[config.mk]
export PLATFORM = asap7
export DESIGN_NAME = logic_unit_pipe
export DESIGN_NICKNAME = d
export VERILOG_FILES = /design/src/rtl/logic_unit_pipe.sv
export SDC_FILE = /design/constraint.sdc
export NUM_CORES = 1
export LEC_CHECK = 0
export BUFFER_PORTS_ARGS = -buffer_cell BUFx2_ASAP7_75t_R
export CORE_UTILIZATION = 44
export CORNER = WC
export CTS_BUF_LIST = BUFx4_ASAP7_75t_R BUFx8_ASAP7_75t_R
export DETAILED_ROUTE_END_ITERATION = 6
export PLACE_DENSITY = 0.73
export SETUP_SLACK_MARGIN = 30.0
export SLEW_MARGIN = 20
export SYNTH_ARGS = -nofsm -noshare
export SYNTH_HDL_FRONTEND = slang
export SYNTH_SLANG_ARGS = --single-unit
[constraint.sdc]
# times in ps, capacitances in fF
create_clock -name clk -period 624 [get_ports clk]
set_input_delay 31.2 -clock clk [delete_from_list [all_inputs] [get_ports clk]]
set_output_delay 31.2 -clock clk [all_outputs]
set_load 5 [all_outputs]
[src/rtl/logic_unit_pipe.sv]
// Two-stage valid/ready bitwise logic unit (AND/OR/XOR/NAND) with enable gating,
// zero and parity flags on the registered result.
module logic_unit_pipe #(
   parameter int unsigned WIDTH = 4
) (
   input  logic             clk,
   input  logic             rst_n,
   input  logic             E,
   input  logic             in_valid,
   output logic             in_ready,
   input  logic [1:0]       op,
   input  logic [WIDTH-1:0] Ain,
   input  logic [WIDTH-1:0] Bin,
   output logic             out_valid,
   input  logic             out_ready,
   output logic [WIDTH-1:0] Y,
   output logic             zero,
   output logic             parity
);

   logic             s1_valid_q, s1_valid_d;
   logic [WIDTH-1:0] s1_a_q, s1_a_d;
   logic [WIDTH-1:0] s1_b_q, s1_b_d;
   logic [1:0]       s1_op_q, s1_op_d;
   logic             s2_valid_q, s2_valid_d;
   logic [WIDTH-1:0] y_q, y_d;
   logic             zero_q, zero_d;
   logic             parity_q, parity_d;
   logic             s2_adv;
   logic             in_xfer;
   logic [WIDTH-1:0] res;

   always_comb begin
      // S2 is free to load when empty or being drained this cycle.
      s2_adv   = s1_valid_q & (~s2_valid_q | out_ready);
      in_ready = ~s1_valid_q | s2_adv;
      in_xfer  = in_valid & in_ready;

      res = '0;
      case (s1_op_q)
         2'b00:   res = s1_a_q & s1_b_q;
         2'b01:   res = s1_a_q | s1_b_q;
         2'b10:   res = s1_a_q ^ s1_b_q;
         default: res = ~(s1_a_q & s1_b_q);
      endcase

      s1_valid_d = s1_valid_q;
      s1_a_d     = s1_a_q;
      s1_b_d     = s1_b_q;
      s1_op_d    = s1_op_q;
      if (in_xfer) begin
         s1_valid_d = 1'b1;
         s1_a_d     = Ain & {WIDTH{E}};
         s1_b_d     = Bin & {WIDTH{E}};
         s1_op_d    = op;
      end else if (s2_adv) begin
         s1_valid_d = 1'b0;
      end

      s2_valid_d = s2_valid_q;
      y_d        = y_q;
      zero_d     = zero_q;
      parity_d   = parity_q;
      if (s2_adv) begin
         s2_valid_d = 1'b1;
         y_d        = res;
         zero_d     = ~|res;
         parity_d   = ^res;
      end else if (out_ready) begin
         s2_valid_d = 1'b0;
      end
   end

   always_ff @(posedge clk) begin
      if (!rst_n) begin
         s1_valid_q <= 1'b0;
         s1_a_q     <= '0;
         s1_b_q     <= '0;
         s1_op_q    <= 2'b00;
         s2_valid_q <= 1'b0;
         y_q        <= '0;
         zero_q     <= 1'b0;
         parity_q   <= 1'b0;
      end else begin
         s1_valid_q <= s1_valid_d;
         s1_a_q     <= s1_a_d;
         s1_b_q     <= s1_b_d;
         s1_op_q    <= s1_op_d;
         s2_valid_q <= s2_valid_d;
         y_q        <= y_d;
         zero_q     <= zero_d;
         parity_q   <= parity_d;
      end
   end

   assign out_valid = s2_valid_q;
   assign Y         = y_q;
   assign zero      = zero_q;
   assign parity    = parity_q;

endmodule
==> summary by stage, run 1 <==
Detailed routing
For this run, design rule violations remaining after detail routing come to 0. For this run, the detailed router's first-pass iteration total came to 2. The routed layout has between 1000 and 1500 vias. The M3 routed wirelength is roughly 120 um. For this block, the routed nets add up to about 260 um of wire. The number of nets with antenna violations after routing is 0.

Dividing the detail-routed via count by the number of cells gives 6.177. Dividing the detail-routed wire length by the instance count gives 1.349 um. The M4 wire length is between 20 and 30 um. After the first detailed-routing iteration, the DRC count stood at 29. In the final routing, the length of wire on M2 measures approximately 100 um.

Clocking
The maximum clock insertion buffer count is 2. The number of buffers created by CTS is 3. The number of cells upsized or downsized after cts is 0.

The hold buffer count at cts is 0. Clock-pin slew was measured on the worst setup and hold paths at 32 ps. In this run the number of H-tree levels came out at 1. The tree is rooted in a BUFx4_ASAP7_75t_R. The TritonCTS clock tree is done. The clock latency on the worst-skew pair is about 73 ps. The TritonCTS sink count is 18. The buffer count from post-CTS setup fixing is 0.

Worst setup path
The category of the worst setup path capture point is a flop. The signal on the critical path passes through NOR2x1, AO31x2, AO222x2, AO221x1, XNOR2x1, OA211x2. The cell depth of the worst setup path is 6. The critical path's top delay family is compound AO/OA/AOI/OAI gates. The reg-to-reg critical path startpoint is s1_op_q[1].

In this run the worst path has a maximum fanout of 18. The worst setup path is launched from a flop. The kind of critical path is reg -> reg. The critical path's largest stage delay is 166 ps. The register-to-register setup slack is between 150 and 200 ps. The destination of the worst register-to-register timing path is parity. The critical path data arrival time is roughly 530 ps.

STA puts the critical path data required time at about 700 ps. The critical path starts at s1_op_q[1]. The critical path contains buffers and inverters numbering 0 combined. The library cell contributing the largest single delay on the critical path is DFFHQNx1_ASAP7_75t_R. The number of cells on the worst reg-to-reg path is 6. The capturing element of the worst setup path is parity.

Power
IR analysis of the VDD net gives a maximum drop of between 1000 and 1500 uV. The leakage power is roughly 220 nW. Power spread over the standard cell area amounts to about 3400 mW/mm2.

STA
The maximum clock frequency is 2193 MHz. Across the routed clock network, the largest skew measured is 3.351 ps. The number of hold-slack violations in the final timing report is 0.

The tightest slew margin relative to the limit is between 30 and 40%. The transition time at the pin with the least slew margin is ~200 ps. Setup violations remaining at the end of the flow were counted as 0.

The max-slew violation count was 0. The final critical path takes up 73.06% of the cycle. Subtracting the final worst setup slack from the clock period gives ~460 ps. The worst hold slack is between 1.5 and 2 ps.

Setup repair after global routing left no endpoint under its margin. The final sum of negative setup slack is 0 ps.

Floorplan
The starting density of the core is a little under half. The I/O pin count is 23. The overall die height is 8.282 um.

The number of cell rows is 22. The die is 8.282 um wide. The die covers 68.59 um2.

The core region is approximately 37 um2.

Layout
Cells with a size suffix above 1 make up about two fifths of the layout. From synthesis to final layout, the design area changed by 8.647%. The number of diodes added for antenna fixing is 0. The count of filler cells inserted in the layout is about 180. The post-route standard cell area excluding fillers is between 15 and 20 um2.

The number of standard cells in the final layout excluding fillers is between 150 and 200. The count of nets after finishing is roughly 160. Once layout is complete, the utilization of the core stands at between 50% and 60%.

Synthesis
The count of yosys warnings during synthesis is 1. In the post-synthesis netlist, the biggest area contributors are DFFHQNx1_ASAP7_75t_R, AND3x1_ASAP7_75t_R, OA211x2_ASAP7_75t_R, OA21x2_ASAP7_75t_R, BUFx2_ASAP7_75t_R. In the synthesized netlist the dominant register cell turns out to be DFFHQNx1_ASAP7_75t_R. Counting distinct cell types in the post-synthesis netlist gives 29. Synthesis produced a netlist whose cell count is approximately 140. The synthesized netlist occupies a cell area of about 17 um2.

The top cell type by total area after synthesis is DFFHQNx1_ASAP7_75t_R. Sequential cells were found to cover between 30% and 40% of the synthesized design area. The area share of the largest cell type after synthesis is a little under a third. The number of synthesized register bits is 18. The net count after synthesis is around 160. The share of synthesized flip-flops with an asynchronous set or reset is 0%. The average footprint of a synthesized cell is approximately 0.12 um2.

Global routing
The global-route usage over all layers is between 5 and 6%. The pin count of the biggest net entering global routing is 20. Summed over all layers, the global routing overflow is 0. The first global-routing pass estimated roughly 440 um of wire. The number of global-route vias before repair is 1086.

Placement
Once placement finished, the instance area stood at 18.39 um2. The detailed placer's ending HPWL is ~200 um. In this run the tool buffered the top-level ports with 22 buffer cells. Routability-driven placement finished with a final weighted congestion of 0.5019.

The placed instance count is 188.

Min path
The worst hold path belongs to the class in -> reg.

Job
The tool flagged a number of max-cap violations equal to 0.

Run status
The run finished with clean final reports.
-- registers in the layout, summed over array words and instances, names as in the netlist --
name	count
s1_a_q	4
out_valid	1
s1_op_q	2
zero	1
Y	4
s1_b_q	4
s1_valid_q	1
parity	1
-- power by group --
group	switching [W]	leakage (nW)	internal (W)
registers	0.00000256	48.7	0.0000287
clock network	0.00000844	8.25	0.0000110
logic	0.00000605	163	0.00000724
total	0.0000171	220	0.0000469
-- cells in the final DEF, fill, tap and decap left out, types with 4 or more instances in the layout --
| master | Yosys | final |
|---|---|---|
| AND2x2_ASAP7_75t_R | 4 | 4 |
| AND3x1_ASAP7_75t_R | 12 | 12 |
| AO21x1_ASAP7_75t_R | 5 | 5 |
| AO221x1_ASAP7_75t_R | 4 | 4 |
| BUFx2_ASAP7_75t_R | 12 | 22 |
| DFFHQNx1_ASAP7_75t_R | 18 | 18 |
| INVx1_ASAP7_75t_R | 19 | 19 |
| NAND2x1_ASAP7_75t_R | 5 | 5 |
| NOR2x1_ASAP7_75t_R | 10 | 10 |
| OA211x2_ASAP7_75t_R | 9 | 9 |
| OA21x2_ASAP7_75t_R | 10 | 10 |
-- area by class of cell --
class | instances | area, um2 | share of cell area, %
flip-flops and latches | 18 | 5.249 | 27.82
multi-input cells | 85 | 9.419 | 49.92
well taps | 44 | 1.283 | 6.801
repair buffers | 22 | 1.604 | 8.501
clock buffers | 4 | 0.4811 | 2.550
inverters | 19 | 0.8311 | 4.405
-- per-layer routing --
layer	track usage, %	vias to the layer above	share of wire (%)
M3	9.463	59	46
M6	0	0	0
M4	2.072	11	9.7
M5	2.492	0	3.9
M2	10.89	624	40
M7	0	-	0
M1	-	492	-
-- kinds of logic after synthesis --
group | Yosys count | share of synthesized area (%)
AO/OA/AOI/OAI | 40 | 28.88
AND/OR/NAND/NOR | 39 | 20.15
flip-flops | 18 | 30.23
adder cells (fa/ha/maj) | 3 | 2.267
XOR/XNOR | 3 | 2.939
buffers and inverters | 38 | 15.53
-- synth_stat cells, drive strengths merged, types with 2 or more instances --
cell type  count
BUF           19
INV           19
DFFHQN        18
AND3          12
NOR2          10
OA21          10
OA211          9
AND2           5
AO21           5
NAND2          5
AO221          4
MAJ            3
OAI22          3
OR3            3
AND4           2
AO22           2
AO31           2
AO32           2
OR2            2
XNOR2          2
-- per-stage QoR --
step / setup WS [ps] / total power, W
2_1_floorplan: 216.3 / 0.00004491
3_3_place_gp: 176.3 / 0.00004567
3_5_place_dp: 171.2 / 0.00004583
4_1_cts: 169.9 / 0.00006465
5_1_grt: 157.7 / 0.00006608
6_report: 168.1 / 0.00006421
-- how the worst min path moves through the flow --
stage	from	cells past startpoint	slack, ps	endpoint
6_report	in_valid	2	2	s1_valid_q
5_1_grt	in_valid	2	2	s1_valid_q
4_1_cts	in_valid	2	2	s1_valid_q
3_5_place_dp	in_valid	2	85	s1_valid_q
3_3_place_gp	in_valid	2	85	s1_valid_q
2_1_floorplan	in_valid	1	48	s1_valid_q
Power figures use the tool's default switching activity.
==> run 2: changes to the inputs <==
- clock period: 624 -> 430 ps (I/O delays scaled with it)
==> run 2 against run 1 <==
Against the previous run: utilization grew 4.1 points; first-iteration DRC count grew 83%; register-to-register slack lost 140 ps; wire length grew 9.3%; clock skew grew 0.81 ps; sequential share of layout area shrank 1.9 points; hold slack lost 0.40 ps; count of clock-buffer cells in the layout is the same; setup slack lost 140 ps.
==> summary by stage, run 2 (same netlist as run 1, synthesis figures left out) <==
Run status
The run finished with clean final reports.

Power
VDD sags by at most 1276 uV. Summed over all cells, the static leakage comes to around 250 nW. The total power of the final layout is approximately 0.000096 W.

The power per standard cell area is 4726 mW/mm2.

Worst setup path
On the critical path, the stage with the largest delay is an instance of DFFHQNx2_ASAP7_75t_R. The kind of critical path is reg -> reg. The data required time of the critical path is slightly above 500 ps.

The setup check on the worst reg-to-reg path leaves a slack of approximately 31 ps. At the worst endpoint, the arrival time is around 470 ps. The critical path's largest stage delay is approximately 120 ps. Walking the worst path, the cells encountered are BUFx6f, XNOR2x1, AO222x2, AO221x1, XNOR2x1, OA211x2. Along the worst path, the maximum fanout reaches 6. The category of the worst setup path capture point is a flop. STA classifies the critical path startpoint as a flop. The library cell appearing most often on the critical path is XNOR2x1_ASAP7_75t_R.

STA
The transition time at the pin with the least slew margin is ~100 ps. The number of hold-slack violations in the final timing report is 0. On the final layout, the worst clock skew is between 4 and 5 ps.

The max-slew violation count was 0. The period utilization is 92.87%. Measured against its own limit, the worst slew margin works out to just under 70%. The clock period could shrink to between 300 and 400 ps. Static timing analysis puts the maximum clock frequency at 2504 MHz. Setup violations remaining at the end of the flow were counted as 0. After layout, the worst setup slack is just over 30 ps. Setup repair after global routing could not meet its margin everywhere.

Clocking
The number of buffers created by CTS is 3. The clock latency on the worst-skew pair is 74 ps. CTS placed an instance of BUFx4_ASAP7_75t_R at the clock tree root. The maximum clock insertion buffer count is 2. CTS built an H-tree with a depth of 1. The clock-pin slew of the registers on the worst-case setup and hold paths is approximately 33 ps. The TritonCTS clock tree is done. The TritonCTS sink count is 18.

Layout
In the final layout, the multi-input gates occupy 9.419 um2. The area growth from synthesis to layout is 17.38%. The area taken by flip-flops and latches is 5.278 um2. The count of nets after finishing is 180. The share of cells above drive strength 1 is between 40% and 50%. The repair_antennas step left the layout with diodes totalling 0.

Leaving out fill and tap cells, the most frequent cells in the layout are BUFx2_ASAP7_75t_R, INVx1_ASAP7_75t_R, DFFHQNx1_ASAP7_75t_R, AND3x1_ASAP7_75t_R. The most common cell after layout, fill and taps aside is BUFx2_ASAP7_75t_R. The count of filler cells inserted in the layout is roughly 180.

Global routing
The number of global-route vias before repair is ~1200. The total overflow reported by the global router is 0. The pin count of the biggest net entering global routing is 20. The wire length of the first global-routing pass is around 480 um. The global-route usage over all layers is about 5.4%.

Floorplan
The die is between 8 and 9 um tall. The die width is around 8.3 um. The I/O pin count is 23. The starting density of the core is approximately 47%. The area enclosed by the die boundary is around 69 um2.

After floorplanning, the core was sized to cover between 30 and 40 um2. The number of cell rows is 22.

Detailed routing
The sum of routed wire length over all layers is 283 um. The detail route stage leaves a number of antenna-violating nets equal to 0. The average vias per placed instance is 5.981. The total number of vias is between 1000 and 1500.

The first-pass iteration count of the detailed router is 4. The routed length per instance is 1.361 um. The number of violations reported at the end of detailed-routing iteration 0 is 53. In the routed design, unresolved DRC markers number 0.

Job
The max-capacitance violation count is 0.

Placement
OpenSTA, run right after detailed placement, puts the worst setup slack at -1.962 ps. The port buffer count is 22. Once detailed placement completed, the half-perimeter wirelength came to roughly 210 um. The weighted congestion at the end of routability-driven global placement is about 0.48.

Min path
The class of the tightest hold or removal check is in -> reg.
==> run 2: path summary, 6_finish.rpt <==
check	start	cells after the start	to
max	s1_a_q[1]	6	parity
min	Bin[3]	3	s1_b_q[3]
max reg2reg	s1_a_q[1]	6	parity
min reg2reg	zero	2	zero
==> run 2: stage by stage <==
| step | util [%] | cells | hold slack (ps) | area, um2 | TNS, ps |
|---|---|---|---|---|---|
| floorplan | - | 141 | 38.70 | 17.41 | 0 |
| global placement | 51.30 | 194 | 73.21 | 18.92 | 0 |
| detailed placement | 51.30 | 194 | 73.92 | 18.92 | -1.962 |
| CTS | 54.55 | 206 | 0.1092 | 20.12 | 0 |
| global route | 55.26 | 208 | 0.6486 | 20.38 | 0 |
| finish | 55.26 | 208 | 1.566 | 20.38 | 0 |
==> run 2: where the power goes <==
part / switching, W / leakage (nW) / internal, W
Combinational: 0.0000116 / 192 / 0.0000126
Sequential: 0.00000178 / 49.8 / 0.0000417
Clock: 0.0000124 / 8.25 / 0.0000159
Total: 0.0000258 / 250 / 0.0000703
==> run 2: final cells by class <==
type,instances,area share (%)
Inverter,19,4.077
Multi-Input combinational cell,85,46.21
Sequential cell,18,25.89
Timing Repair Buffer,38,15.16
Clock buffer,4,2.361
Tap cell,44,6.295
==> run 2: worst max-delay path, delay by kind of cell (launching register included) <==
kind | cells | cell delay, ps
xor+xnor | 2 | 66
flops | 1 | 122
buf+inv | 1 | 45
compound gates | 3 | 166
==> run 2: repair_timing <==
action,CTS,global route
pin swaps,0,1
endpoints found under the hold margin,4,1
endpoints found under the setup margin,2,2
gates resized for setup,4,3
hold buffers,4,1
setup buffers,4,1
==> run 2: metal layers <==
layer / wire length, um / track usage, % / part of all wire (%) / vias to the layer above
M5: 7 / 1.725 / 2.5 / 0
M7: 0 / 0 / 0 / -
M6: 0 / 0 / 0 / 0
M2: 114 / 11.68 / 40 / 650
M3: 133 / 10.59 / 47 / 56
M4: 28 / 2.255 / 9.9 / 11
M1: - / - / - / 527
